==> config.mk <==
export PLATFORM = asap7
export DESIGN_NAME = fft_frame_ctrl
export DESIGN_NICKNAME = d
export VERILOG_FILES = /design/src/rtl/fft_frame_ctrl.sv
export SDC_FILE = /design/constraint.sdc
export NUM_CORES = 1
export LEC_CHECK = 0
export ABC_AREA = 1
export BUFFER_PORTS_ARGS = -buffer_cell BUFx4_ASAP7_75t_R
export CORE_MARGIN = 1
export CORE_UTILIZATION = 35
export CORNER = WC
export DETAILED_ROUTE_END_ITERATION = 10
export HOLD_SLACK_MARGIN = 8.0
export MAX_ROUTING_LAYER = M5
export PLACE_DENSITY = 0.7
export SLEW_MARGIN = 0
export SYNTH_ARGS = -nofsm -noshare
export SYNTH_HDL_FRONTEND = slang
export SYNTH_SLANG_ARGS = --single-unit
export TNS_END_PERCENT = 30
==> constraint.sdc <==
# times in ps, capacitances in fF
create_clock -name sys_clk -period 860 [get_ports sys_clk]
set_input_delay 172 -clock sys_clk [delete_from_list [all_inputs] [get_ports sys_clk]]
set_output_delay 172 -clock sys_clk [all_outputs]
set_load 10 [all_outputs]
==> src/rtl/fft_frame_ctrl.sv <==
// fft_frame_ctrl: streams one N-sample frame from a sample ROM into an FFT
// core and captures the returned spectrum into a RAM, flagging framing faults.
module fft_frame_ctrl #(
  parameter int N_LOG2  = 12,
  parameter int DW      = 12,
  parameter int TIMEOUT = 16383
) (
  input  logic              sys_clk,
  input  logic              sys_rst,
  input  logic              start,
  output logic              busy,
  output logic              done,
  output logic              err,
  output logic [N_LOG2-1:0] smp_addr,
  output logic              smp_rden,
  input  logic [DW-1:0]     smp_data,
  output logic              sink_valid,
  output logic              sink_sop,
  output logic              sink_eop,
  output logic [DW-1:0]     sink_real,
  input  logic              sink_ready,
  input  logic              source_valid,
  input  logic              source_sop,
  input  logic              source_eop,
  input  logic [DW-1:0]     source_real,
  input  logic [DW-1:0]     source_imag,
  output logic              source_ready,
  output logic              wr_en,
  output logic [N_LOG2-1:0] wr_addr,
  output logic [DW-1:0]     wr_re,
  output logic [DW-1:0]     wr_im
);

  localparam int TW = (TIMEOUT > 1) ? $clog2(TIMEOUT + 1) : 1;

  localparam logic [N_LOG2-1:0] K_LAST   = '1;
  localparam logic [N_LOG2-1:0] K_ONE    = N_LOG2'(1);
  localparam logic [TW-1:0]     TMO_LAST = TW'(TIMEOUT - 1);
  localparam logic [TW-1:0]     TMO_ONE  = TW'(1);

  typedef enum logic [2:0] {
    S_IDLE  = 3'd0,
    S_PRIME = 3'd1,
    S_LOAD  = 3'd2,
    S_WAIT  = 3'd3,
    S_CAP   = 3'd4,
    S_DONE  = 3'd5
  } state_t;

  state_t            state_q, state_d;
  logic [N_LOG2-1:0] k_q, k_d;
  logic [N_LOG2-1:0] b_q, b_d;
  logic [TW-1:0]     tmo_q, tmo_d;
  logic              done_q, done_d;
  logic              err_q, err_d;
  logic              wr_en_q, wr_en_d;
  logic [N_LOG2-1:0] wr_addr_q, wr_addr_d;
  logic [DW-1:0]     wr_re_q, wr_re_d;
  logic [DW-1:0]     wr_im_q, wr_im_d;

  logic in_load;
  logic in_rx;
  logic sink_acc;
  logic src_acc;
  logic frame_bad;

  // Handshakes and ROM addressing; the next ROM read is issued on the accept.
  always_comb begin
    in_load      = (state_q == S_LOAD);
    in_rx        = (state_q == S_WAIT) || (state_q == S_CAP);
    sink_acc     = in_load && sink_ready;
    src_acc      = in_rx && source_valid;
    frame_bad    = source_sop || (source_eop != (b_q == K_LAST));
    busy         = (state_q != S_IDLE);
    smp_rden     = (!sys_rst && (state_q == S_IDLE) && start) || sink_acc;
    smp_addr     = sink_acc ? (k_q + K_ONE) : k_q;
    sink_valid   = in_load;
    sink_sop     = in_load && (k_q == '0);
    sink_eop     = in_load && (k_q == K_LAST);
    sink_real    = in_load ? smp_data : '0;
    source_ready = in_rx;
  end

  // Frame sequencing, load/bin counters, timeout and capture registers.
  always_comb begin
    state_d   = state_q;
    k_d       = k_q;
    b_d       = b_q;
    tmo_d     = '0;
    done_d    = 1'b0;
    err_d     = 1'b0;
    wr_en_d   = 1'b0;
    wr_addr_d = wr_addr_q;
    wr_re_d   = wr_re_q;
    wr_im_d   = wr_im_q;
    unique case (state_q)
      S_IDLE: begin
        k_d = '0;
        b_d = '0;
        if (start) begin
          state_d = S_PRIME;
        end
      end
      S_PRIME: begin
        state_d = S_LOAD;
      end
      S_LOAD: begin
        if (sink_acc) begin
          k_d = k_q + K_ONE;
          if (k_q == K_LAST) begin
            state_d = S_WAIT;
          end
        end
      end
      S_WAIT: begin
        tmo_d = tmo_q + TMO_ONE;
        if (src_acc && source_sop) begin
          wr_en_d   = 1'b1;
          wr_addr_d = '0;
          wr_re_d   = source_real;
          wr_im_d   = source_imag;
          if (source_eop) begin
            err_d   = 1'b1;
            state_d = S_IDLE;
          end else begin
            b_d     = K_ONE;
            state_d = S_CAP;
          end
        end else if (tmo_q == TMO_LAST) begin
          err_d   = 1'b1;
          state_d = S_IDLE;
        end
      end
      S_CAP: begin
        if (src_acc) begin
          wr_en_d   = 1'b1;
          wr_addr_d = b_q;
          wr_re_d   = source_real;
          wr_im_d   = source_imag;
          if (frame_bad) begin
            err_d   = 1'b1;
            b_d     = '0;
            state_d = S_IDLE;
          end else if (b_q == K_LAST) begin
            done_d  = 1'b1;
            b_d     = '0;
            state_d = S_DONE;
          end else begin
            b_d = b_q + K_ONE;
          end
        end
      end
      S_DONE: begin
        state_d = S_IDLE;
      end
      default: begin
        state_d = S_IDLE;
      end
    endcase
  end

  // State and registered outputs; reset clears everything at once.
  always_ff @(posedge sys_clk or posedge sys_rst) begin
    if (sys_rst) begin
      state_q   <= S_IDLE;
      k_q       <= '0;
      b_q       <= '0;
      tmo_q     <= '0;
      done_q    <= 1'b0;
      err_q     <= 1'b0;
      wr_en_q   <= 1'b0;
      wr_addr_q <= '0;
      wr_re_q   <= '0;
      wr_im_q   <= '0;
    end else begin
      state_q   <= state_d;
      k_q       <= k_d;
      b_q       <= b_d;
      tmo_q     <= tmo_d;
      done_q    <= done_d;
      err_q     <= err_d;
      wr_en_q   <= wr_en_d;
      wr_addr_q <= wr_addr_d;
      wr_re_q   <= wr_re_d;
      wr_im_q   <= wr_im_d;
    end
  end

  assign done    = done_q;
  assign err     = err_q;
  assign wr_en   = wr_en_q;
  assign wr_addr = wr_addr_q;
  assign wr_re   = wr_re_q;
  assign wr_im   = wr_im_q;

  // Completion and error are mutually exclusive outcomes of a frame.
  a_done_err_excl: assert property (
    @(posedge sys_clk) disable iff (sys_rst) !(done_q && err_q)
  );

endmodule

**Word-level counts from Yosys, hierarchy flattened**

Cells that the tools add are included.

- Bits of input ports: 43
- Flip-flop bits (word level): 80
- Word-level logic and storage cells: 91
- Output and inout port bits: 69

- Equality and inequality tests: 16
- Mux-type cells: 42
- Reductions and logical operators: 20
- $add $sub $neg: 3

Operators by type and width:

| kind | number |
|---|---|
| 12-bit two-way mux | 13 |
| 12-bit one-hot mux with 2 select lines | 4 |
| 12-bit one-hot mux with 3 select lines | 1 |
| 3-bit two-way mux | 9 |
| 12-bit by 1-bit adder with 12-bit output, second input constant | 2 |
| 12-bit equality test, second input constant | 2 |
| 3-bit one-hot mux with 5 select lines | 1 |
| 14-bit by 1-bit adder with 14-bit output, second input constant | 1 |
| 14-bit equality test, second input constant | 1 |
| 14-bit two-way mux | 1 |
| 12-bit logical NOT | 1 |
| 1-bit two-way mux | 11 |
| 1-bit logical AND | 7 |
| 3-bit by 2-bit equality test with 1-bit output, second input constant | 2 |
| 2-bit by 1-bit inequality test with 1-bit output, second input constant | 3 |
| 2-bit inequality test, second input constant | 3 |
| 6-bit AND reduction | 1 |
| 3-bit nonzero test | 2 |
| 1-bit one-hot mux with 2 select lines | 2 |
| 4-bit AND reduction | 1 |
| 2-bit nonzero test | 2 |
| 3-bit by 1-bit equality test with 1-bit output, second input constant | 1 |
| 3-bit equality test, second input constant | 1 |
| 3-bit logical NOT | 1 |
| other kinds (6) | 8 |

**Longest topological paths before layout**

Gate-level depths: netlist of the first run.

- Depth after elaboration: 6
- Depth in mapped cells: 10
- Mapped depth without buffers: 9

**Least setup slack after synthesis of the first run**

No wires, ideal clock.

- Path kind: input port to output port
- Start: in sys_rst
- End: out smp_rden
- Stages on the path: 3
- Required time: 688.0 ps
- Path buffers: 1
- Slack: -33.2 ps
- Data arrival time: 721.2 ps
- Cells stage by stage: INVx1 -> AO32x1 -> BUFx2

- Longest elaborated chain between the ends: 4

Ends and longest elaborated chain:

| what | line | source |
|---|---|---|
| start: declaration | 9 | `input logic sys_rst,` |
| 1-bit logical NOT (no line) | -- |  |
| 1-bit logical AND (2 in a row) | 75 | `smp_rden = (!sys_rst && (state_q == S_IDLE) && start) \|\| sink_acc;` |
| 1-bit logical OR | 75 |  |
| end: declaration | 15 | `output logic smp_rden,` |

Every way passes these cells.

**Final worst setup path of the first run**

- Start: reg state_q[2]
- End: out smp_addr[8]

- Longest elaborated chain between the ends: 3

Ends and longest elaborated chain:

| what | line | source |
|---|---|---|
| start: declaration | 50 | `state_t state_q, state_d;` |
| start signal: assignment | 176 | `state_q <= state_d;` |
| 3-bit by 2-bit equality test with 1-bit output | 69 | `in_load = (state_q == S_LOAD);` |
| 1-bit logical AND | 71 | `sink_acc = in_load && sink_ready;` |
| 12-bit two-way mux | -- |  |
| end: declaration | 14 | `output logic [N_LOG2-1:0] smp_addr,` |

Every way passes these cells.

==> results of run 1 <==
layout make-up:
| cell class | count | area [sq um] |
|---|---|---|
| clock buffers | 10 | 1.123 |
| clock inverters | 6 | 1.021 |
| fillers | 938 | 99.54 |
| inverters | 100 | 4.491 |
| multi-input cells | 287 | 29.67 |
| flip-flops and latches | 80 | 30.33 |
| well taps | 100 | 2.916 |
| tie cells | 80 | 3.499 |
| repair buffers | 118 | 11.85 |
logic make-up after synthesis:
group | after synthesis | synth area share
flip-flops | 80 | 0.4597
XOR/XNOR | 9 | 0.02188
other | 1 | 0.0006630
AO/OA/AOI/OAI | 102 | 0.1755
buffers and inverters | 119 | 0.08994
AND/OR/NAND/NOR | 176 | 0.2524
where the power goes:
group          internal [mW]  leakage, nW  switching, mW  total, mW
Clock                 0.0221         29.0         0.0331     0.0552
Sequential            0.0919          159         0.0129      0.105
Combinational         0.0897          737          0.173      0.264
Total                  0.204          925          0.219      0.424
worst max-delay path, cell delays in order (launching register included):
cell         delay (ps)
DFFASRHQNx1         130
AND2x4               77
NAND2x2              56
NOR2x2               45
NAND2x2              38
INVx2                24
NAND2x1              29
OAI21x1              21
NAND2x1              29
INVx1                17
BUFx4                56
cell usage after synthesis (2+ instances only):
cell type | n | share of area
INVx1 | 96 | 0.064
DFFASRHQNx1 | 80 | 0.46
NOR2x1 | 48 | 0.064
AND3x1 | 35 | 0.046
AND2x2 | 33 | 0.044
NAND2x1 | 32 | 0.042
AO21x1 | 31 | 0.041
OAI21x1 | 29 | 0.051
OAI22x1 | 15 | 0.033
BUFx2 | 14 | 0.015
AOI21x1 | 10 | 0.018
AO22x1 | 7 | 0.014
NAND2x2 | 6 | 0.013
XOR2x2 | 6 | 0.015
NAND3x1 | 5 | 0.012
OA21x2 | 5 | 0.0077
BUFx3 | 4 | 0.0053
NOR2x2 | 4 | 0.0088
INVx2 | 3 | 0.0027
OR3x1 | 3 | 0.0040
XNOR2x2 | 3 | 0.0073
AND4x1 | 2 | 0.0031
AO32x1 | 2 | 0.0035
AOI22x1 | 2 | 0.0044
NOR3x1 | 2 | 0.0049
OR2x2 | 2 | 0.0027
repair_timing:
item / 4_1_cts / 5_1_grt
setup buffers: 0 / 5
setup endpoints to repair: 0 / 4
hold endpoints to repair: 0 / 0
path summary, 6_finish.rpt:
kind | to | slack [ps] | startpoint
worst max-delay path | smp_addr[8] | 63 | state_q[2]$_DFFE_PP0P_
worst min-delay path | wr_addr[6]$_DFFE_PP0P_ | 84 | wr_addr[6]$_DFFE_PP0P_
worst max register to register | b_q[11]$_DFFE_PP0P_ | 298 | state_q[2]$_DFFE_PP0P_
worst min register to register | wr_addr[6]$_DFFE_PP0P_ | 84 | wr_addr[6]$_DFFE_PP0P_
max in group asynchronous | wr_en$_DFF_PP0_ | 545 | sys_rst
min in group asynchronous | k_q[2]$_DFFE_PP0P_ | 119 | sys_rst
per-layer routing:
metal | global-route usage | up-vias
M3 | 0.1375 | 211
M5 | 0.03136 | 0
M6 | - | 0
M2 | 0.1431 | 2592
M4 | 0.02187 | 91
M7 | - | -
M1 | - | 1829
cells in the final DEF, fill, tap and decap left out, drive strengths merged, types with 5 or more instances in the layout:
master / n
AOI21: 10
BUF: 128
AND2: 34
AND3: 35
DFFASRHQN: 80
NOR2: 52
AO22: 7
XOR2: 6
INV: 104
AO21: 31
OA21: 5
NAND2: 38
TIEHI: 80
OAI22: 15
NAND3: 5
OAI21: 29
through the flow:
step           utilization  area, sq um  cells  hold WS (ps)  setup slack (ps)
2_1_floorplan            -        69.44    566         81.29             188.9
3_3_place_gp        0.4467        82.39    760         84.45             139.0
3_5_place_dp        0.4467        82.39    760         85.07             128.4
4_1_cts             0.4583        84.53    776         84.82             16.04
5_1_grt             0.4603        84.90    781         87.78             34.22
6_report            0.4603        84.90    781         83.72             62.93
flip-flops by register name (all words and copies together) (netlist names):
signal   cells
b_q         12
wr_im       12
done         1
state_q      3
tmo_q       14
wr_addr     12
k_q         12
wr_en        1
err          1
wr_re       12
==> summary.txt, run 1 <==
Outcome
  – Outcome: completed

CTS
  – CTS sink cnt: 80
  – Worst skew pair latency: 95 ps
  – Clock buffer depth: 2
  – Post_cts resized: 0
  – Htree depth: 3
  – CTS tree: built
  – Clk root buf: BUFx4
  – TritonCTS Buffers: 9
  – Worst-path clk slew: 40 ps
  – # hold bufs at CTS: 0

Synthesis
  – Seq/Total Area, Yosys: 0.4597
  – Fraction of registers with async set/reset: 1.000
  – Netlist Area Pre-Place: 65.98 sq um
  – Flops & latches, synth: 80
  – Ys flop type: DFFASRHQNx1
  – Synth unique cells: 34
  – Syn avg cell area: 0.1355 sq um
  – Syn. warnings: 1
  – Syn Inst Count: 487

Timing
  – Measured slew at the worst slew-check pin: 203.6 ps
  – RSZ-0062 raised after global routing: no
  – Slew margin rel.: 0.3639
  – Post-layout min period: 797.1 ps
  – Fmax: 1255 MHz
  – Clock skew: 7.702 ps
  – Final Hold Fails: 0
  – Max-slew violations: 0
  – Final setup fails: 0
  – Setup_tns: 0 ps
  – Final worst-path cycle share: 0.9268

Pwr
  – VDD IR max: 0.001356 V
  – Final Total Pwr: 423.9 uW
  – Power per cell area: 4993 nW/um^2
  – Leak: 925.2 nW

Cells and area
  – N_diodes: 0
  – Fraction of layout cells with a size suffix above 1: 0.2952
  – Nets: 719
  – Area Growth Syn to Fin: 28.68%

Place
  – HPWL after DPL: 1039 um
  – # port buffers: 111
  – GP Congestion: 0.5980

Route
  – Top layer in use: M5
  – Total Routed Length: 1348 um
  – 1st-iter DRT viols: 65
  – First-pass iteration count of the detailed router: 4
  – Vias: 4723
  – Routed vias/inst: 6.047
  – Residual DRC: 0
  – DRT M2 WL: 501 um
  – Post-route antenna net violation count: 0
  – Wire length on M4: 87 um
  – WL M3: 670 um
  – WL per Instance: 1.726 um

Setup path
  – CP endpoint kind: output port
  – Worst Path Arrival: 625 ps
  – Startpoint Class: register
  – Reg2reg path depth: 6
  – Critical path type: reg -> out
  – Worst Path Max Fanout: 25
  – CP required: 688 ps

Global routing
  – GRT Util Overall: 0.08870
  – Largest net degree at the start of global routing: 46
  – Global-route wire length before repair: 2204 um
  – Global route overflow: 0
  – Vias in the first global route: 4720

Floorplanning
  – Initial Util: 0.3577
  – Die X: 15.73 um
  – Core Area: 184.4 sq um
  – Row count: 50
  – I/O pins: 112
  – Chip height: 15.73 um
  – Die area: 247.4 sq um

Hold path
  – Min-Delay Path Class: reg -> reg
  – Hold Crit Depth: 1

Run
  – Number of max-cap violations: 0
(Power assumes the default switching activity.)
==> run 2: changes to the inputs <==
ABC_AREA = unset   (was 1)
==> summary.txt, run 2 <==
Pwr
  – Leak: 869.9 nW (-6.0%)
  – VDD IR max: 0.001417 V (+4.5%)
  – Power per cell area: 5542 nW/um^2 (+11%)

Place
  – # port buffers: 111 (unchanged)
  – HPWL after DPL: 926.7 um (-11%)
  – Post-Place Cells: 683 (-10%)
  – GP Congestion: 0.6079 (+1.7%)

Timing
  – Final Hold Fails: 0 (unchanged)
  – Fmax: 1223 MHz (-2.5%)
  – Final setup fails: 0 (unchanged)
  – Final worst-path cycle share: 0.9510 (+0.02416)
  – Slew margin rel.: 0.1869 (-0.1770)
  – Max-slew violations: 0 (unchanged)
  – Measured slew at the worst slew-check pin: 260.2 ps (+56.64 ps)
  – Setup_tns: 0 ps (unchanged)
  – RSZ-0062 raised after global routing: no
  – Clock skew: 7.145 ps (-0.5575 ps)
  – Post-layout min period: 817.8 ps (+20.77 ps)

Setup path
  – Worst Path Max Fanout: 11 (-56%)
  – CP required: 688 ps (about the same)
  – Critical path type: reg -> out
  – Worst Path Arrival: 646 ps (+21 ps)
  – CP max stage delay: 142 ps (+12 ps)
  – Startpoint Class: register
  – Reg2reg path depth: 6 (unchanged)
  – Top delay family on crit path: simple AND/OR/NAND/NOR gates
  – Levels on crit path: 5 (-5)
  – CP endpoint kind: output port
  – CP max-delay cell: DFFASRHQNx1
  – CP cell instances: INVx1 > OR5x1 > OR5x2 > XOR2x2 > BUFx4
  – CP bufs+invs: 2 (-1)

Cells and area
  – Finished Layout Cells: 699 (-10%)
  – N_diodes: 0 (unchanged)
  – Most frequent cells in the layout: BUFx4, DFFASRHQNx1, TIEHIx1
  – Fraction of layout cells with a size suffix above 1: 0.3118 (+0.01662)
  – Nets: 641 (-11%)
  – Post-layout util: 0.4637 (+0.003419)
  – Area of the multi-input gates: 25.98 sq um (-12%)
  – Register area: 30.33 sq um (unchanged)
  – Most common cell after layout, fill and taps aside: BUFx4
  – Biggest register: tmo_q
  – Area Growth Syn to Fin: 29.31%
  – Max FFs per register: 14 (unchanged)
  – Fill cells: 850 (-9.4%)

Floorplanning
  – Initial Util: 0.3586 (+0.0009140)
  – Chip height: 15.20 um (-3.4%)
  – Die X: 15.20 um (-3.4%)
  – Core Area: 170.1 sq um (-7.8%)
  – Row count: 48 (-4.0%)
  – Die area: 231.0 sq um (-6.6%)
  – I/O pins: 112 (unchanged)

Run
  – Number of max-cap violations: 0 (unchanged)

Synthesis
  – Yosys top cell by area: DFFASRHQNx1
  – Syn. warnings: 1 (unchanged)
  – Syn avg cell area: 0.1459 sq um (+7.7%)
  – Post-synth top cells: DFFASRHQNx1, INVx1, AO21x1, AND3x1, NOR2x1
  – Fraction of registers with async set/reset: 1.000 (unchanged)
  – Syn Inst Count: 418 (-14%)
  – Ys flop type: DFFASRHQNx1
  – Top post-synthesis cells by area: DFFASRHQNx1, AO21x1, INVx1, AND3x1, NOR2x1
  – Top cell type's share of synthesized area: 0.4973 (+0.03758)
  – Flops & latches, synth: 80 (unchanged)
  – Seq/Total Area, Yosys: 0.4973 (+0.03758)
  – Netlist Area Pre-Place: 60.99 sq um (-7.6%)
  – Synth unique cells: 33 (-2.9%)
  – Most frequent cell after synthesis: DFFASRHQNx1

Route
  – Total Routed Length: 1231 um (-8.7%)
  – Routed vias/inst: 6.282 (+3.9%)
  – Vias: 4391 (-7.0%)
  – DRT M2 WL: 474 um (-5.4%)
  – Residual DRC: 0 (unchanged)
  – WL per Instance: 1.761 um (+2.0%)
  – WL M3: 566 um (-16%)
  – First-pass iteration count of the detailed router: 5 (+1)
  – Post-route antenna net violation count: 0 (unchanged)
  – 1st-iter DRT viols: 88 (+35%)
  – Wire length on M4: 122 um (+40%)
  – Top layer in use: M5

CTS
  – Worst-path clk slew: 36 ps (-4 ps)
  – TritonCTS Buffers: 9 (unchanged)
  – Clk root buf: BUFx4
  – CTS sink cnt: 80 (unchanged)
  – Post_cts resized: 0 (unchanged)
  – CTS tree: built
  – Htree depth: 3 (unchanged)
  – Worst skew pair latency: 94 ps (about the same)
  – Clock buffer depth: 2 (unchanged)
  – # hold bufs at CTS: 0 (unchanged)
  – Setup repair bufs after CTS: 0 (unchanged)

Hold path
  – Hold Crit Depth: 1 (unchanged)
  – Min-Delay Path Class: reg -> reg

Global routing
  – GRT Util Overall: 0.08644 (-0.002260)
  – Global-route wire length before repair: 1998 um (-9.3%)
  – Vias in the first global route: 4165 (-12%)
  – Largest net degree at the start of global routing: 52 (+13%)
  – Global route overflow: 0 (unchanged)

Outcome
  – Outcome: completed
[run 2: power breakdown]
part	switching, mW	internal, mW
combinational	0.164	0.0922
clock	0.0295	0.0277
sequential	0.0234	0.0997
[run 2: path summary, 6_finish.rpt]
check	startpoint	endpoint	slack, ps
min	wr_addr[9]$_DFFE_PP0P_	wr_addr[9]$_DFFE_PP0P_	85
max reg2reg	state_q[1]$_DFFE_PP0P_	wr_im[5]$_DFFE_PP0P_	206
max in group asynchronous	sys_rst	k_q[1]$_DFFE_PP0P_	542
max	state_q[2]$_DFFE_PP0P_	smp_addr[10]	42
min in group asynchronous	sys_rst	wr_im[2]$_DFFE_PP0P_	118
min reg2reg	wr_addr[9]$_DFFE_PP0P_	wr_addr[9]$_DFFE_PP0P_	85
[run 2: area by class of cell]
class | instances | share of cell area
tap | 96 | 0.03550
multi-input combinational | 250 | 0.3295
inverter | 63 | 0.03531
clock inverter | 3 | 0.003328
clock buffer | 13 | 0.01997
timing repair buffer | 114 | 0.1475
sequential | 80 | 0.3845
tie | 80 | 0.04437
[run 2: cell families (layout without fill, tap and decap cells)]
family,after synthesis,in the layout,synth area share
compound gates,84,84,0.1559
simple gates,150,150,0.2273
other cells,1,80,0.0007172
buf+inv,87,193,0.07626
xor+xnor,16,16,0.04255
flops,80,80,0.4973
[run 2: through the flow]
stage	cell area [sq um]	total power, mW	hold slack (ps)	worst slack, ps
2_1_floorplan	64.46	0.3237	80.41	179.2
4_1_cts	78.86	0.4399	85.49	43.10
3_3_place_gp	77.03	0.3801	84.83	143.8
5_1_grt	78.86	0.4517	87.02	23.29
6_report	78.86	0.4370	84.79	42.16
3_5_place_dp	77.03	0.3825	85.82	142.0
[run 2: routing by layer]
layer	track usage	vias up
M2	0.1505	2389
M6	-	0
M5	0.02806	0
M7	-	-
M1	-	1679
M3	0.1221	259
M4	0.02765	64
==> run 3: changes to the inputs <==
REMOVE_ABC_BUFFERS = 1   (was unset)
==> summary.txt, run 3 (synthesis gave the netlist of run 2 again) <==
Outcome
  – Outcome: completed

Global routing
  – Global route overflow: 0 (unchanged)
  – Vias in the first global route: 4128 (-0.89%)
  – GRT Util Overall: 0.08689 (+0.0004502)
  – Largest net degree at the start of global routing: 59 (+13%)
  – Global-route wire length before repair: 1993 um (-0.25%)

Floorplanning
  – Initial Util: 0.3586 (unchanged)
  – Die X: 15.20 um (unchanged)
  – Chip height: 15.20 um (unchanged)
  – Core Area: 170.1 sq um (unchanged)
  – Row count: 48 (unchanged)
  – Die area: 231.0 sq um (unchanged)
  – I/O pins: 112 (unchanged)

Cells and area
  – Most common cell after layout, fill and taps aside: BUFx4
  – N_diodes: 0 (unchanged)
  – Post-layout util: 0.4648 (+0.001114)
  – Most frequent cells in the layout: BUFx4, DFFASRHQNx1, TIEHIx1
  – Fill cells: 824 (-3.1%)
  – Nets: 642 (+0.16%)
  – Max FFs per register: 14 (unchanged)
  – Area Growth Syn to Fin: 29.62%
  – Fraction of layout cells with a size suffix above 1: 0.3129 (+0.001139)
  – Final Cell Area: 79.05 sq um (+0.24%)
  – Biggest register: tmo_q

Hold path
  – Min-Delay Path Class: reg -> reg

Setup path
  – Critical path type: reg -> out
  – Worst Path Max Fanout: 11 (unchanged)
  – Startpoint Class: register
  – Worst Path Arrival: 653 ps (+7 ps)
  – CP endpoint kind: output port
  – CP required: 688 ps (about the same)

Route
  – First-pass iteration count of the detailed router: 4 (-1)
  – Routed vias/inst: 6.254 (-0.44%)
  – DRT M2 WL: 473 um (-0.21%)
  – Total Routed Length: 1229 um (-0.16%)
  – Residual DRC: 0 (unchanged)
  – WL per Instance: 1.756 um (-0.31%)
  – Vias: 4378 (-0.30%)
  – 1st-iter DRT viols: 77 (-13%)
  – Wire length on M4: 131 um (+7.4%)
  – Post-route antenna net violation count: 0 (unchanged)
  – WL M3: 576 um (+1.8%)

CTS
  – Clock buffer depth: 2 (unchanged)
  – # hold bufs at CTS: 0 (unchanged)
  – CTS sink cnt: 80 (unchanged)
  – Worst-path clk slew: 41 ps (+5 ps)
  – Htree depth: 3 (unchanged)
  – TritonCTS Buffers: 9 (unchanged)
  – CTS tree: built
  – Worst skew pair latency: 95 ps (+2 ps)
  – Setup repair bufs after CTS: 0 (unchanged)
  – Clk root buf: BUFx4
  – Post_cts resized: 0 (unchanged)

Timing
  – Max-slew violations: 0 (unchanged)
  – Final worst-path cycle share: 0.9589 (+0.007966)
  – Final setup fails: 0 (unchanged)
  – Post-layout min period: 824.7 ps (+6.851 ps)
  – Slew margin rel.: 0.1889 (+0.001997)
  – Final Worst Setup Slack: 35.31 ps (-6.851 ps)
  – Fmax: 1213 MHz (-0.83%)
  – Clock skew: 7.045 ps (-0.09914 ps)
  – Setup_tns: 0 ps (unchanged)
  – Final Hold Fails: 0 (unchanged)
  – Measured slew at the worst slew-check pin: 259.6 ps (-0.6391 ps)
  – RSZ-0062 raised after global routing: no

Place
  – Placed Area: 77.10 sq um (about the same)
  – HPWL after DPL: 918.8 um (-0.85%)
  – # port buffers: 111 (unchanged)
  – GP Congestion: 0.5774 (-5.0%)
  – Pre-CTS setup slack: 138.3 ps (-3.650 ps)

Pwr
  – Power per cell area: 5501 nW/um^2 (-0.74%)
  – VDD IR max: 0.001105 V (-22%)
  – Leak: 869.0 nW (about the same)

Run
  – Number of max-cap violations: 0 (unchanged)
[run 3: through the flow]
stage | hold WS (ps) | cells | total power [mW]
floorplan | 81.29 | 473 | 0.3182
global placement | 85.24 | 684 | 0.3801
detailed placement | 84.25 | 684 | 0.3824
CTS | 84.40 | 700 | 0.4378
global route | 86.61 | 700 | 0.4504
finish | 83.57 | 700 | 0.4348
[run 3: area by class of cell]
cell class,instances,area [sq um],area share
Multi-Input combinational cell,250,25.98,0.3287
Sequential cell,80,30.33,0.3836
Tap cell,96,2.799,0.03541
Tie cell,80,3.499,0.04426
Clock buffer,10,1.123,0.01420
Clock inverter,6,0.8311,0.01051
Timing Repair Buffer,115,11.71,0.1481
Inverter,63,2.785,0.03523
[run 3: worst max-delay path, stage by stage, from the launching register on]
cell and delay, ps:
DFFASRHQNx1 144, INVx1 68, OR5x1 127, OR5x2 107
XOR2x2 56, BUFx4 51
[run 3: final timing paths]
path                                               end  slack, ps              startpoint  cells past startpoint
worst max-delay path                      smp_addr[10]         35  state_q[2]$_DFFE_PP0P_                      5
worst min-delay path            wr_addr[5]$_DFFE_PP0P_         84  wr_addr[5]$_DFFE_PP0P_                      1
worst max register to register   wr_im[11]$_DFFE_PP0P_        214  state_q[0]$_DFFE_PP0P_                      5
worst min register to register  wr_addr[5]$_DFFE_PP0P_         84  wr_addr[5]$_DFFE_PP0P_                      1
max in group asynchronous       wr_addr[3]$_DFFE_PP0P_        591                 sys_rst                      3
min in group asynchronous        wr_re[11]$_DFFE_PP0P_        107                 sys_rst                      2
[run 3: power breakdown]
group	switching, mW	leakage [nW]	internal (mW)
clock	0.0328	29.6	0.0223
combinational	0.163	677	0.0926
sequential	0.0234	163	0.0995
total	0.220	869	0.214
[run 3: metal layers]
| layer | share of wire | track usage | vias to the layer above |
|---|---|---|---|
| M6 | 0 | - | 0 |
| M3 | 0.47 | 0.1258 | 261 |
| M2 | 0.38 | 0.1470 | 2380 |
| M5 | 0.038 | 0.02735 | 0 |
| M1 | - | - | 1680 |
| M7 | 0 | - | - |
| M4 | 0.11 | 0.02903 | 57 |
